--- config.mk ---
export PLATFORM = ihp-sg13g2
export DESIGN_NAME = memory_interface_flat
export DESIGN_NICKNAME = d
export VERILOG_FILES = /design/src/rtl/memory_interface_if.sv /design/src/rtl/memory_interface.sv /design/src/flat_wrapper.sv
export SDC_FILE = /design/constraint.sdc
export NUM_CORES = 1
export LEC_CHECK = 0
export ABC_CLOCK_PERIOD_IN_PS = 1500
export BUFFER_PORTS_ARGS = -buffer_cell sg13g2_buf_2
export CAP_MARGIN = 10
export CORE_UTILIZATION = 52
export DETAILED_ROUTE_END_ITERATION = 8
export GPL_ROUTABILITY_DRIVEN = 0
export PLACE_DENSITY_LB_ADDON = 0.3
export SLEW_MARGIN = 20
export SYNTH_ARGS = -nofsm -noshare
export SYNTH_HDL_FRONTEND = slang
export SYNTH_SLANG_ARGS = --single-unit
--- constraint.sdc ---
create_clock -name clk -period 1.5 [get_ports clk]
set_clock_uncertainty 0.05 [all_clocks]
set_input_delay 0.15 -clock clk [delete_from_list [all_inputs] [get_ports clk]]
set_output_delay 0.15 -clock clk [all_outputs]
set_load 0.02 [all_outputs]
--- src/rtl/memory_interface_if.sv ---
// Memory-side bus bundle: word-aligned request with byte-lane enables,
// single-cycle ack strobe carrying read data.
interface memory_interface_if;
  logic [31:0] mem_addr;
  logic [31:0] mem_wdata;
  logic [3:0]  mem_be;
  logic        mem_req;
  logic        mem_we;
  logic        mem_ack;
  logic [31:0] mem_rdata;

  modport master (
    output mem_addr, mem_wdata, mem_be, mem_req, mem_we,
    input  mem_ack, mem_rdata
  );

  modport slave (
    input  mem_addr, mem_wdata, mem_be, mem_req, mem_we,
    output mem_ack, mem_rdata
  );
endinterface

--- src/rtl/memory_interface.sv ---
// Single-access load/store unit: aligns byte/halfword/word accesses onto a
// 32-bit bus, extracts read lanes, and aborts with a fault on timeout.
module memory_interface #(
  parameter int TIMEOUT = 15
) (
  input  logic                 clk,
  input  logic                 rst_n,
  input  logic [31:0]          addr_in,
  input  logic                 start,
  input  logic                 wr,
  input  logic [1:0]           size,
  input  logic [31:0]          wdata,
  output logic [31:0]          rdata,
  output logic                 busy,
  output logic                 done,
  output logic                 fault,
  output logic [31:0]          inc_address,
  memory_interface_if.master   bus
);

  localparam int CNT_W = $clog2(TIMEOUT + 1);

  typedef enum logic [1:0] {IDLE, ACCESS, DONE} state_t;

  state_t           state, state_nxt;
  logic [31:0]      addr_q;
  logic             wr_q;
  logic [1:0]       size_q;
  logic [31:0]      wdata_q;
  logic [CNT_W-1:0] cnt;
  logic             misaligned;
  logic             last_wait;

  function automatic logic [3:0] lane_enables(input logic [1:0] sz, input logic [1:0] ofs);
    case (sz)
      2'b00:   lane_enables = 4'b0001 << ofs;
      2'b01:   lane_enables = 4'b0011 << ofs;
      2'b10:   lane_enables = 4'b1111;
      default: lane_enables = 4'b0000;
    endcase
  endfunction

  function automatic logic [31:0] replicate(input logic [1:0] sz, input logic [31:0] d);
    case (sz)
      2'b00:   replicate = {4{d[7:0]}};
      2'b01:   replicate = {2{d[15:0]}};
      default: replicate = d;
    endcase
  endfunction

  function automatic logic [31:0] extract(input logic [1:0] sz, input logic [1:0] ofs,
                                          input logic [31:0] d);
    logic [31:0] shifted;
    shifted = d >> {ofs, 3'b000};
    case (sz)
      2'b00:   extract = {24'h0, shifted[7:0]};
      2'b01:   extract = {16'h0, shifted[15:0]};
      default: extract = d;
    endcase
  endfunction

  assign misaligned = (size == 2'b11) ||
                      (size == 2'b01 && addr_in[0]) ||
                      (size == 2'b10 && addr_in[1:0] != 2'b00);

  // The TIMEOUT-th ACCESS cycle is the last one; an ack there still wins.
  assign last_wait = (cnt == CNT_W'(TIMEOUT - 1));

  always_comb begin
    state_nxt = state;
    case (state)
      IDLE:    if (start) state_nxt = misaligned ? DONE : ACCESS;
      ACCESS:  if (bus.mem_ack || last_wait) state_nxt = DONE;
      DONE:    state_nxt = IDLE;
      default: state_nxt = IDLE;
    endcase
  end

  always_ff @(posedge clk or negedge rst_n) begin
    if (!rst_n) state <= IDLE;
    else        state <= state_nxt;
  end

  always_ff @(posedge clk or negedge rst_n) begin
    if (!rst_n) begin
      addr_q      <= '0;
      wr_q        <= 1'b0;
      size_q      <= 2'b00;
      wdata_q     <= '0;
      cnt         <= '0;
      rdata       <= '0;
      fault       <= 1'b0;
      inc_address <= '0;
    end else begin
      case (state)
        IDLE: if (start) begin
          inc_address <= addr_in + 32'd4;
          fault       <= misaligned;
          cnt         <= '0;
          if (!misaligned) begin
            addr_q  <= addr_in;
            wr_q    <= wr;
            size_q  <= size;
            wdata_q <= wdata;
          end
        end
        ACCESS: begin
          if (bus.mem_ack) begin
            if (!wr_q) rdata <= extract(size_q, addr_q[1:0], bus.mem_rdata);
          end else begin
            cnt <= cnt + 1'b1;
            if (last_wait) fault <= 1'b1;
          end
        end
        default: ;
      endcase
    end
  end

  assign busy          = (state == ACCESS);
  assign done          = (state == DONE);
  assign bus.mem_req   = busy;
  assign bus.mem_we    = busy & wr_q;
  assign bus.mem_be    = busy ? lane_enables(size_q, addr_q[1:0]) : 4'b0000;
  assign bus.mem_addr  = {addr_q[31:2], 2'b00};
  assign bus.mem_wdata = replicate(size_q, wdata_q);

endmodule

--- src/flat_wrapper.sv ---
// flat-port wrapper written by rule: the top's interface ports become plain ports
module memory_interface_flat 
#(
  parameter int TIMEOUT = 15
)
  (clk, rst_n, addr_in, start, wr, size, wdata, rdata, busy, done, fault, inc_address, bus_mem_addr, bus_mem_wdata, bus_mem_be, bus_mem_req, bus_mem_we, bus_mem_ack, bus_mem_rdata);
  memory_interface_if bus_i ();
  input  logic clk;
  input  logic rst_n;
  input  logic [31:0] addr_in;
  input  logic start;
  input  logic wr;
  input  logic [1:0] size;
  input  logic [31:0] wdata;
  output logic [31:0] rdata;
  output logic busy;
  output logic done;
  output logic fault;
  output logic [31:0] inc_address;
  output wire logic [$bits(bus_i.mem_addr)-1:0] bus_mem_addr;
  output wire logic [$bits(bus_i.mem_wdata)-1:0] bus_mem_wdata;
  output wire logic [$bits(bus_i.mem_be)-1:0] bus_mem_be;
  output wire logic [$bits(bus_i.mem_req)-1:0] bus_mem_req;
  output wire logic [$bits(bus_i.mem_we)-1:0] bus_mem_we;
  input wire logic [$bits(bus_i.mem_ack)-1:0] bus_mem_ack;
  input wire logic [$bits(bus_i.mem_rdata)-1:0] bus_mem_rdata;
  assign bus_mem_addr = bus_i.mem_addr;
  assign bus_mem_wdata = bus_i.mem_wdata;
  assign bus_mem_be = bus_i.mem_be;
  assign bus_mem_req = bus_i.mem_req;
  assign bus_mem_we = bus_i.mem_we;
  assign bus_i.mem_ack = bus_mem_ack;
  assign bus_i.mem_rdata = bus_mem_rdata;
  memory_interface #(.TIMEOUT(TIMEOUT)) u_core (.clk(clk), .rst_n(rst_n), .addr_in(addr_in), .start(start), .wr(wr), .size(size), .wdata(wdata), .rdata(rdata), .busy(busy), .done(done), .fault(fault), .inc_address(inc_address), .bus(bus_i));
endmodule
# Word level (Yosys, flattened, before mapping)
# Cells that the tools add are included.
# totals
in_bits,103
output_inout_bits,137
ff_bits,138
wordCells,59
# op_classes
mux,15
bitwise_logic,3
addsub,2
eq_ne,12
shifts,3
n_reduce_logical,15
# ops
operator,n
$pmux W32 S2,2
$add A32 B3 Y32 const B,1
$shr A32 B5 Y16,1
$mux W4,3
$pmux W4 S3,1
$reduce_and A3 Y1,3
$eq A2 B2 Y1 const B,4
$ne A2 B2 Y1 const B,4
$pmux W4 S2,1
$eq A2 B1 Y1 const B,3
$mux W2,3
$add A4 B1 Y4 const B,1
$eq A4 B4 Y1 const B,1
$logic_not A2 Y1,2
$pmux W2 S2,1
$reduce_and A2 Y1,2
$reduce_and A4 Y1,1
$reduce_bool A2 Y1,2
$shl A1 B2 Y4 const A,1
$shl A2 B2 Y4 const A,1
$logic_or A1 B1 Y1,3
$mux W1,3
$logic_and A1 B1 Y1,2
$not A1 Y1,2
2 further kinds,2

# Longest topological paths before layout
# Gate-level depths: netlist (run 1).
# logic_depth
word_depth,7
ltp_mapped,8

# Worst setup path after synthesis (run 1)
# OpenSTA, ideal clock, no wires.
# synth_timing
kind,input -> register
from,input port addr_in[10]
to,register u_core.inc_address[28]
t_arrival_ns,1.105
stages,7
slack_ns,0.216
n_path_buf,2
setup_ns,0.129
cell_sequence,buf_8 -> nand4_1 -> or4_2 -> buf_4 -> nor4_1 -> xnor2_1 -> a21oi_1
# synth_via
elab_chain_len,1
# synth_rtl
item,line,rtl
"start, declared",flat_wrapper.sv:10,input logic [31:0] addr_in;
$add A32 B3 Y32,memory_interface.sv:97,inc_address <= addr_in + 32'd4;
"end signal, assigned",memory_interface.sv:97,
"end, declared",memory_interface.sv:17,"output logic [31:0] inc_address,"
# Every way passes these cells.
# A chain may end at the register's enable or synchronous reset.

# Worst setup path in the final report (run 1)
# layout_timing
from,input port addr_in[2]
to,register u_core.inc_address[29]
# The elaborated chain is that of the path after synthesis.

==> results of run 1 <==
routing by layer:
layer   global-route usage (%)  vias up
Metal1                       -     3238
Metal2                   32.42     3317
Metal3                   19.06      352
Metal4                  0.6021        6
Metal5                       0        -
cells by family after synthesis:
kind of cell,Yosys count
and+or+nand+nor,196
AOI/OAI and AO/OA,141
DFF,138
buffers and inverters,110
muxes,86
xor gates and xnor gates,29
other,1
timing repair:
item / 4_1_cts / 5_1_grt
hold endpoints to repair: 117 / 0
hold buffers: 93 / 0
setup buffers: 0 / 6
pin swaps: 0 / 1
resized for setup: 3 / 12
setup endpoints to repair: 9 / 29
worst max path at each step:
stage | start | endpoint | slack, ns | cells past startpoint
2_1_floorplan | addr_in[10] | u_core.inc_address[28] | 0.22 | 7
3_3_place_gp | addr_in[11] | u_core.inc_address[29] | 0.07 | 6
3_5_place_dp | addr_in[11] | u_core.inc_address[29] | -0.003 | 6
4_1_cts | u_core.size_q[1] | bus_mem_wdata[20] | 0.001 | 4
5_1_grt | addr_in[2] | u_core.inc_address[13] | -0.02 | 8
6_report | addr_in[2] | u_core.inc_address[29] | 0.02 | 8
per-stage QoR:
step	TNS (ns)	worst slack (ns)	utilization (%)	instances	hold slack, ns
4_1_cts	0	0.001375	75.53	1085	0.0009568
3_5_place_dp	-0.003123	-0.003123	62.38	933	0.2262
6_report	0	0.02325	76.04	1091	0.002986
5_1_grt	-0.01544	-0.01544	76.04	1091	0.003637
3_3_place_gp	0	0.07122	62.38	933	0.2230
2_1_floorplan	0	0.2164	-	702	0.1956
report_power, final:
part	internal, mW	total (mW)	switching [mW]
combinational	2.23	5.17	2.94
sequential	7.02	7.73	0.710
clock	3.18	4.57	1.39
total	12.4	17.5	5.04
cells in the final DEF (no fill, tap or decap):
master,n
mux2_2,1
mux2_1,85
nand2_1,73
nand2b_2,1
buf_4,2
nor2b_2,2
dfrbpq_2,1
and2_1,3
nor2_1,48
o21ai_1,65
buf_16,16
buf_1,74
a22oi_1,17
nand3_1,12
and3_1,1
nor2b_1,13
nor4_1,2
nand3b_1,1
a21oi_2,1
tielo,2
or2_1,2
a21o_1,3
nand4_1,11
xnor2_1,15
inv_1,27
nor4_2,6
or4_2,1
a21oi_1,55
buf_8,34
dfrbpq_1,137
buf_2,253
nand2b_1,16
nor3_1,4
dlygate4sd3_1,93
xor2_1,14
final cells by class:
class	instances	share of cell area, %
sequential	138	37.93
multi-input combinational	452	28.02
timing repair buffer	423	24.70
clock buffer	49	8.438
inverter	17	0.5191
clock inverter	10	0.3053
tie	2	0.08142
flip-flops by register name (all words and copies together), names as in the netlist:
register            cells
u_core.fault            1
u_core.size_q           2
u_core.inc_address     32
u_core.wdata_q         32
u_core.state            2
u_core.wr_q             1
u_core.cnt              4
u_core.rdata           32
u_core.addr_q          32
==> summary.txt, run 1 <==
Finish
  • Area grow syn2layout: 42.10%
  • Nets@finish: 1186
  • Fill cells: ~840
  • Layout cell share with drive strength beyond 1: between 20% and 30%
  • Area of the multi-input gates: 4995 sq um
  • Register area: about 6800 sq um
  • Fin area: roughly 18000 sq um
  • Antenna diodes: 0

Synth
  • Seq/Total Area, Yosys: 53.89%
  • Post-synth top flop: dfrbpq_1
  • Post-synthesis xor/xnor area fraction: 3.356%
  • Ys Warns: 1
  • Most frequent cell after synthesis: dfrbpq_1
  • Mux cell area share after synthesis: between 10% and 20%
  • Syn avg cell area: 17.90 sq um
  • Main combinational cell family by area after synthesis: simple AND/OR/NAND/NOR gates
  • Main area contributors after synthesis: dfrbpq_1, mux2_1, o21ai_1, buf_1, nand2_1
  • Mapped Cells: 701
  • Top cell type's share of synthesized area: 53.89%
  • Commonest cells post-synth: dfrbpq_1, mux2_1, buf_1
  • Distinct cells, synth: 30
  • Post-synth top area cell: dfrbpq_1
  • Share of synthesized cell area in and, or, nand and nor gates: 12.99%
  • Post-synthesis compound-gate area fraction: 10.57%
  • Seq cells post-synth: 138
  • Syn Std Cell Area: 12540 sq um

Route
  • Routed vias: just under 7000
  • Detail Route Antenna Nets: 0
  • DR DRC count: 0
  • Pre-antenna DRT Iters: 5
  • Metal3 wire length: 15500 um
  • Routed WL: 36010 um
  • Iter 0 DRT Violations: 570
  • Highest metal used: Metal5
  • Routed Metal4 length: 2144 um
  • Vias per cell: about 6.3
  • Drt wl/cell: roughly 33 um
  • Metal2 wire length: 18330 um

GRT
  • Initial antenna violation count: 0
  • Total track usage: 12.64%
  • Vias in the first global route: 6809
  • Largest net degree at the start of global routing: 17
  • Grt ovf: 0
  • First-pass GRT wire length: 51700 um

Setup path
  • Critical path's top delay family: simple AND/OR/NAND/NOR gates
  • CP Class: input pin to flip-flop
  • Worst endpoint data arrival time: 1.66 ns
  • Slowest-stage cell, CP: dlygate4sd3_1
  • Worst stage delay on the critical path: 0.36 ns
  • Most frequent CP cell: buf_2
  • R2R setup slack: between 0.1 and 0.15 ns
  • Cells along the critical path: dlygate4sd3_1 > buf_2 > nand4_1 > buf_2 > or4_2 > nor4_2 > xnor2_1 > a21oi_1
  • Crit path max fanout: 7
  • Setup crit end kind: flip-flop
  • Reg-to-Reg End: u_core.wdata_q[11]
  • Reg2Reg Depth: 6
  • Worst EP required: approximately 1.7 ns
  • Buf/Inv on CP: 3
  • CP startpoint kind: input pin
  • R2r startpoint: u_core.state[0]

CTS
  • Total CTS buffers: 49
  • CTS clk-pin slew, worst paths: about 0.020 ns
  • CTS max path bufs: 3
  • CTS tree: built
  • CTS HTree Levels: 5
  • Worst-Skew Late Latency: between 0.3 and 0.4 ns
  • CTS sink cnt: 138
  • Clock root buffer: buf_8

Timing
  • Slew headroom: 86.88%
  • # setup viols final: 0
  • Final critical-path share of the clock period: between 90% and 100%
  • Max-fanout violation count: 1
  • Slew @ Worst Pin: between 0.3 and 0.4 ns
  • Max Fclk: 677.2 MHz
  • Fin. Hold Viols: 0
  • Max Slew Vio Count: 0
  • Min Clock Period, post-route: between 1 and 1.5 ns

Die
  • N_taps: 0
  • Core area: around 23000 sq um
  • Initial Util: between 50 and 60%
  • Die Wd: roughly 190 um
  • Die Height: 190.3 um
  • Top-level port count: 240
  • Die area: 36220 sq um
  • Core Rows: 40

Place
  • Placed instance area: 14620 sq um
  • Hpwl dp: 23780 um
  • I/O Buffers: 237

Pwr
  • Pleak: 541.7 nW
  • Peak VDD IR: ~13 mV
  • Power Density: 979.9 nW/um^2
  • Power, Total: 17.47 mW

Job
  • MaxCap Viol Count: 0

Status
  • Status: finished with violations
  • Failing checks: max-fanout violations

Hold path
  • Hold crit path type: input pin to asynchronous set/reset pin
Power figures use the tool's default switching activity.
==> inputs of run 2 (changes only) <==
- BUFFER_PORTS_ARGS: -buffer_cell sg13g2_buf_2 -> -buffer_cell sg13g2_buf_4
- SETUP_SLACK_MARGIN: default -> 0.15
==> run 2 against run 1 <==
  * The run still ends with max-fanout violations unresolved
  * Utilization is 6.8 points higher
  * Register-to-register slack better by 0.04 ns
  * Critical path depth is 1 lower
  * Non-clock buffer count is 10 higher
  * Clock power hardly changed
  * Count of clock-buffer cells in the layout stayed put
  * Worst setup slack better by 0.097 ns
  * Largest cell class unchanged
  * Highest routed layer unchanged
==> summary.txt, run 2 (same netlist as run 1, synthesis figures left out) <==
Die
  • Top-level port count: 240
  • Core area: 23440 sq um
  • Die Height: 190.3 um
  • N_taps: 0
  • Die Wd: 190.3 um
  • Die area: 36220 sq um
  • Initial Util: 53.51%
  • Core Rows: 40

Setup path
  • Crit. Startpoint: addr_in[15]
  • Worst stage delay on the critical path: 0.38 ns
  • Buf/Inv on CP: 2
  • Worst setup path endpoint: u_core.inc_address[28]
  • Critical path's top delay family: simple AND/OR/NAND/NOR gates
  • R2r startpoint: u_core.addr_q[0]
  • Worst endpoint data arrival time: between 1.5 and 2 ns
  • CP Class: input pin to flip-flop
  • CP startpoint kind: input pin
  • Crit path max fanout: 6
  • Setup crit end kind: flip-flop
  • Reg-to-Reg End: u_core.rdata[11]
  • Crit. path cell count: 7
  • R2R setup slack: 0.15 ns
  • Worst EP required: between 1.5 and 2 ns
  • Cells along the critical path: dlygate4sd3_1 > buf_4 > nand4_1 > or4_2 > nor4_2 > xnor2_1 > a21oi_1
  • Slowest-stage cell, CP: dlygate4sd3_1
  • Reg2Reg Depth: 7

Hold path
  • Hold crit path type: input pin to flip-flop
  • Depth of the worst hold-timing path: 4

Pwr
  • P_sw: around 5.5 mW
  • Net Sw Frac: 29.16%
  • Clk network pwr share: approximately a quarter
  • Peak VDD IR: between 7 and 8 mV
  • Reg power frac: 41.8%
  • Pleak: 491.9 nW
  • Power, Total: 18.82 mW
  • Int Power: 13.33 mW
  • Gate power share: 33.8%
  • Power Density: ~970 nW/um^2

Route
  • Vias per cell: 6.629
  • DR DRC count: 0
  • Routed WL: a little over 40000 um
  • Detail Route Antenna Nets: 0
  • Drt wl/cell: 36.85 um
  • Routed vias: roughly 7300
  • Iter 0 DRT Violations: 672
  • Pre-antenna DRT Iters: 5

GRT
  • Metal2 GRT Util: 36.41%
  • Largest net degree at the start of global routing: 17
  • GR peak layer: Metal2
  • Total track usage: about 14%
  • Metal3 GRT Util: 19.98%
  • Initial antenna violation count: 0
  • First-pass GRT wire length: 55840 um
  • Metal4 Use GR: 0.5038%
  • Vias in the first global route: 7062
  • Grt ovf: 0

Timing
  • Max Slew Vio Count: 0
  • WHS: 0.01980 ns
  • Final critical-path share of the clock period: 91.98%
  • Slew @ Worst Pin: approximately 0.34 ns
  • # setup viols final: 0
  • Fin Setup TNS: 0 ns
  • Max-fanout violation count: 1
  • RSZ-0062 raised after global routing: yes
  • Max Fclk: 724.8 MHz
  • Min Clock Period, post-route: 1.380 ns
  • Fin. Hold Viols: 0
  • Slew headroom: 86.57%

CTS
  • CTS max path bufs: 3
  • Total CTS buffers: between 40 and 50
  • CTS clk-pin slew, worst paths: approximately 0.030 ns
  • Worst-Skew Late Latency: 0.37 ns
  • CTS tree: built
  • CTS sink cnt: 138
  • Clock root buffer: buf_8
  • CTS HTree Levels: 5

Finish
  • Layout cell share with drive strength beyond 1: 31.88%
  • Nets@finish: 1196
  • Antenna diodes: 0
  • Final core occ: 82.88%
  • Area grow syn2layout: 54.87%
  • Leading cell type in the layout, fill and taps excluded: buf_4
  • Commonest non-fill, non-tap cells in the layout: buf_4, dfrbpq_1, dlygate4sd3_1, mux2_1, nand2_1

Job
  • MaxCap Viol Count: 0

Status
  • Failing checks: max-fanout violations
  • Status: finished with violations

Place
  • I/O Buffers: roughly 240
  • Hpwl dp: 24630 um
[run 2: worst min path at each step]
stage | from | to | slack (ns)
6_report | addr_in[3] | u_core.inc_address[4] | 0.02
5_1_grt | addr_in[3] | u_core.inc_address[4] | 0.02
4_1_cts | addr_in[3] | u_core.inc_address[4] | 0.001
3_5_place_dp | u_core.rdata[23] | u_core.rdata[23] | 0.23
3_3_place_gp | u_core.rdata[29] | u_core.rdata[29] | 0.23
2_1_floorplan | rst_n | u_core.addr_q[0] | 0.20
[run 2: area by class of cell]
| class | instances | area, sq um |
|---|---|---|
| Clock buffer | 49 | 1504 |
| Clock inverter | 10 | 54.43 |
| Fill cell | 697 | 4013 |
| Inverter | 17 | 96.16 |
| Multi-Input combinational cell | 452 | 5044 |
| Sequential cell | 138 | 6775 |
| Tie cell | 2 | 14.52 |
| Timing Repair Buffer | 433 | 5940 |
[run 2: timing repair]
item / in CTS / in global routing
setup buffers: 3 / 10
hold endpoints to repair: 126 / 0
gates resized for setup: 23 / 45
hold buffers: 98 / 0
endpoints found under the setup margin: 29 / 114
pin swaps: 0 / 9
[run 2: metal layers]
| metal | routed length, um | share of wire (%) | up-vias |
|---|---|---|---|
| Metal5 | 38 | 0.094 | - |
| Metal2 | 20050 | 49 | 3532 |
| Metal3 | 16740 | 41 | 494 |
| Metal4 | 3734 | 9.2 | 10 |
| Metal1 | - | - | 3263 |
[run 2: through the flow]
step | instances | instance area, sq um | worst slack [ns]
after floorplan | 702 | 12550 | 0.2164
after global placement | 931 | 15880 | 0.07427
after detailed placement | 931 | 15880 | 0.0007765
after CTS | 1091 | 19150 | 0.1516
after global routing | 1101 | 19430 | 0.08436
final | 1101 | 19430 | 0.1202
[run 2: power by group through the flow]
stage | Sequential, mW | Clock [mW] | Combinational (mW)
finish | 7.87 | 4.59 | 6.36
global route | 7.98 | 4.77 | 6.70
CTS | 7.75 | 4.55 | 5.87
detailed placement | 7.76 | 0 | 5.53
global placement | 7.70 | 0 | 5.42
floorplan | 7.85 | 0 | 2.67
[run 2: worst register-to-register path: stages (launching register included)]
cell	delay [ns]
dfrbpq_2	0.23
nor2b_2	0.16
buf_1	0.16
buf_2	0.16
a22oi_1	0.11
nor2_1	0.13
a21oi_1	0.09
o21ai_1	0.13
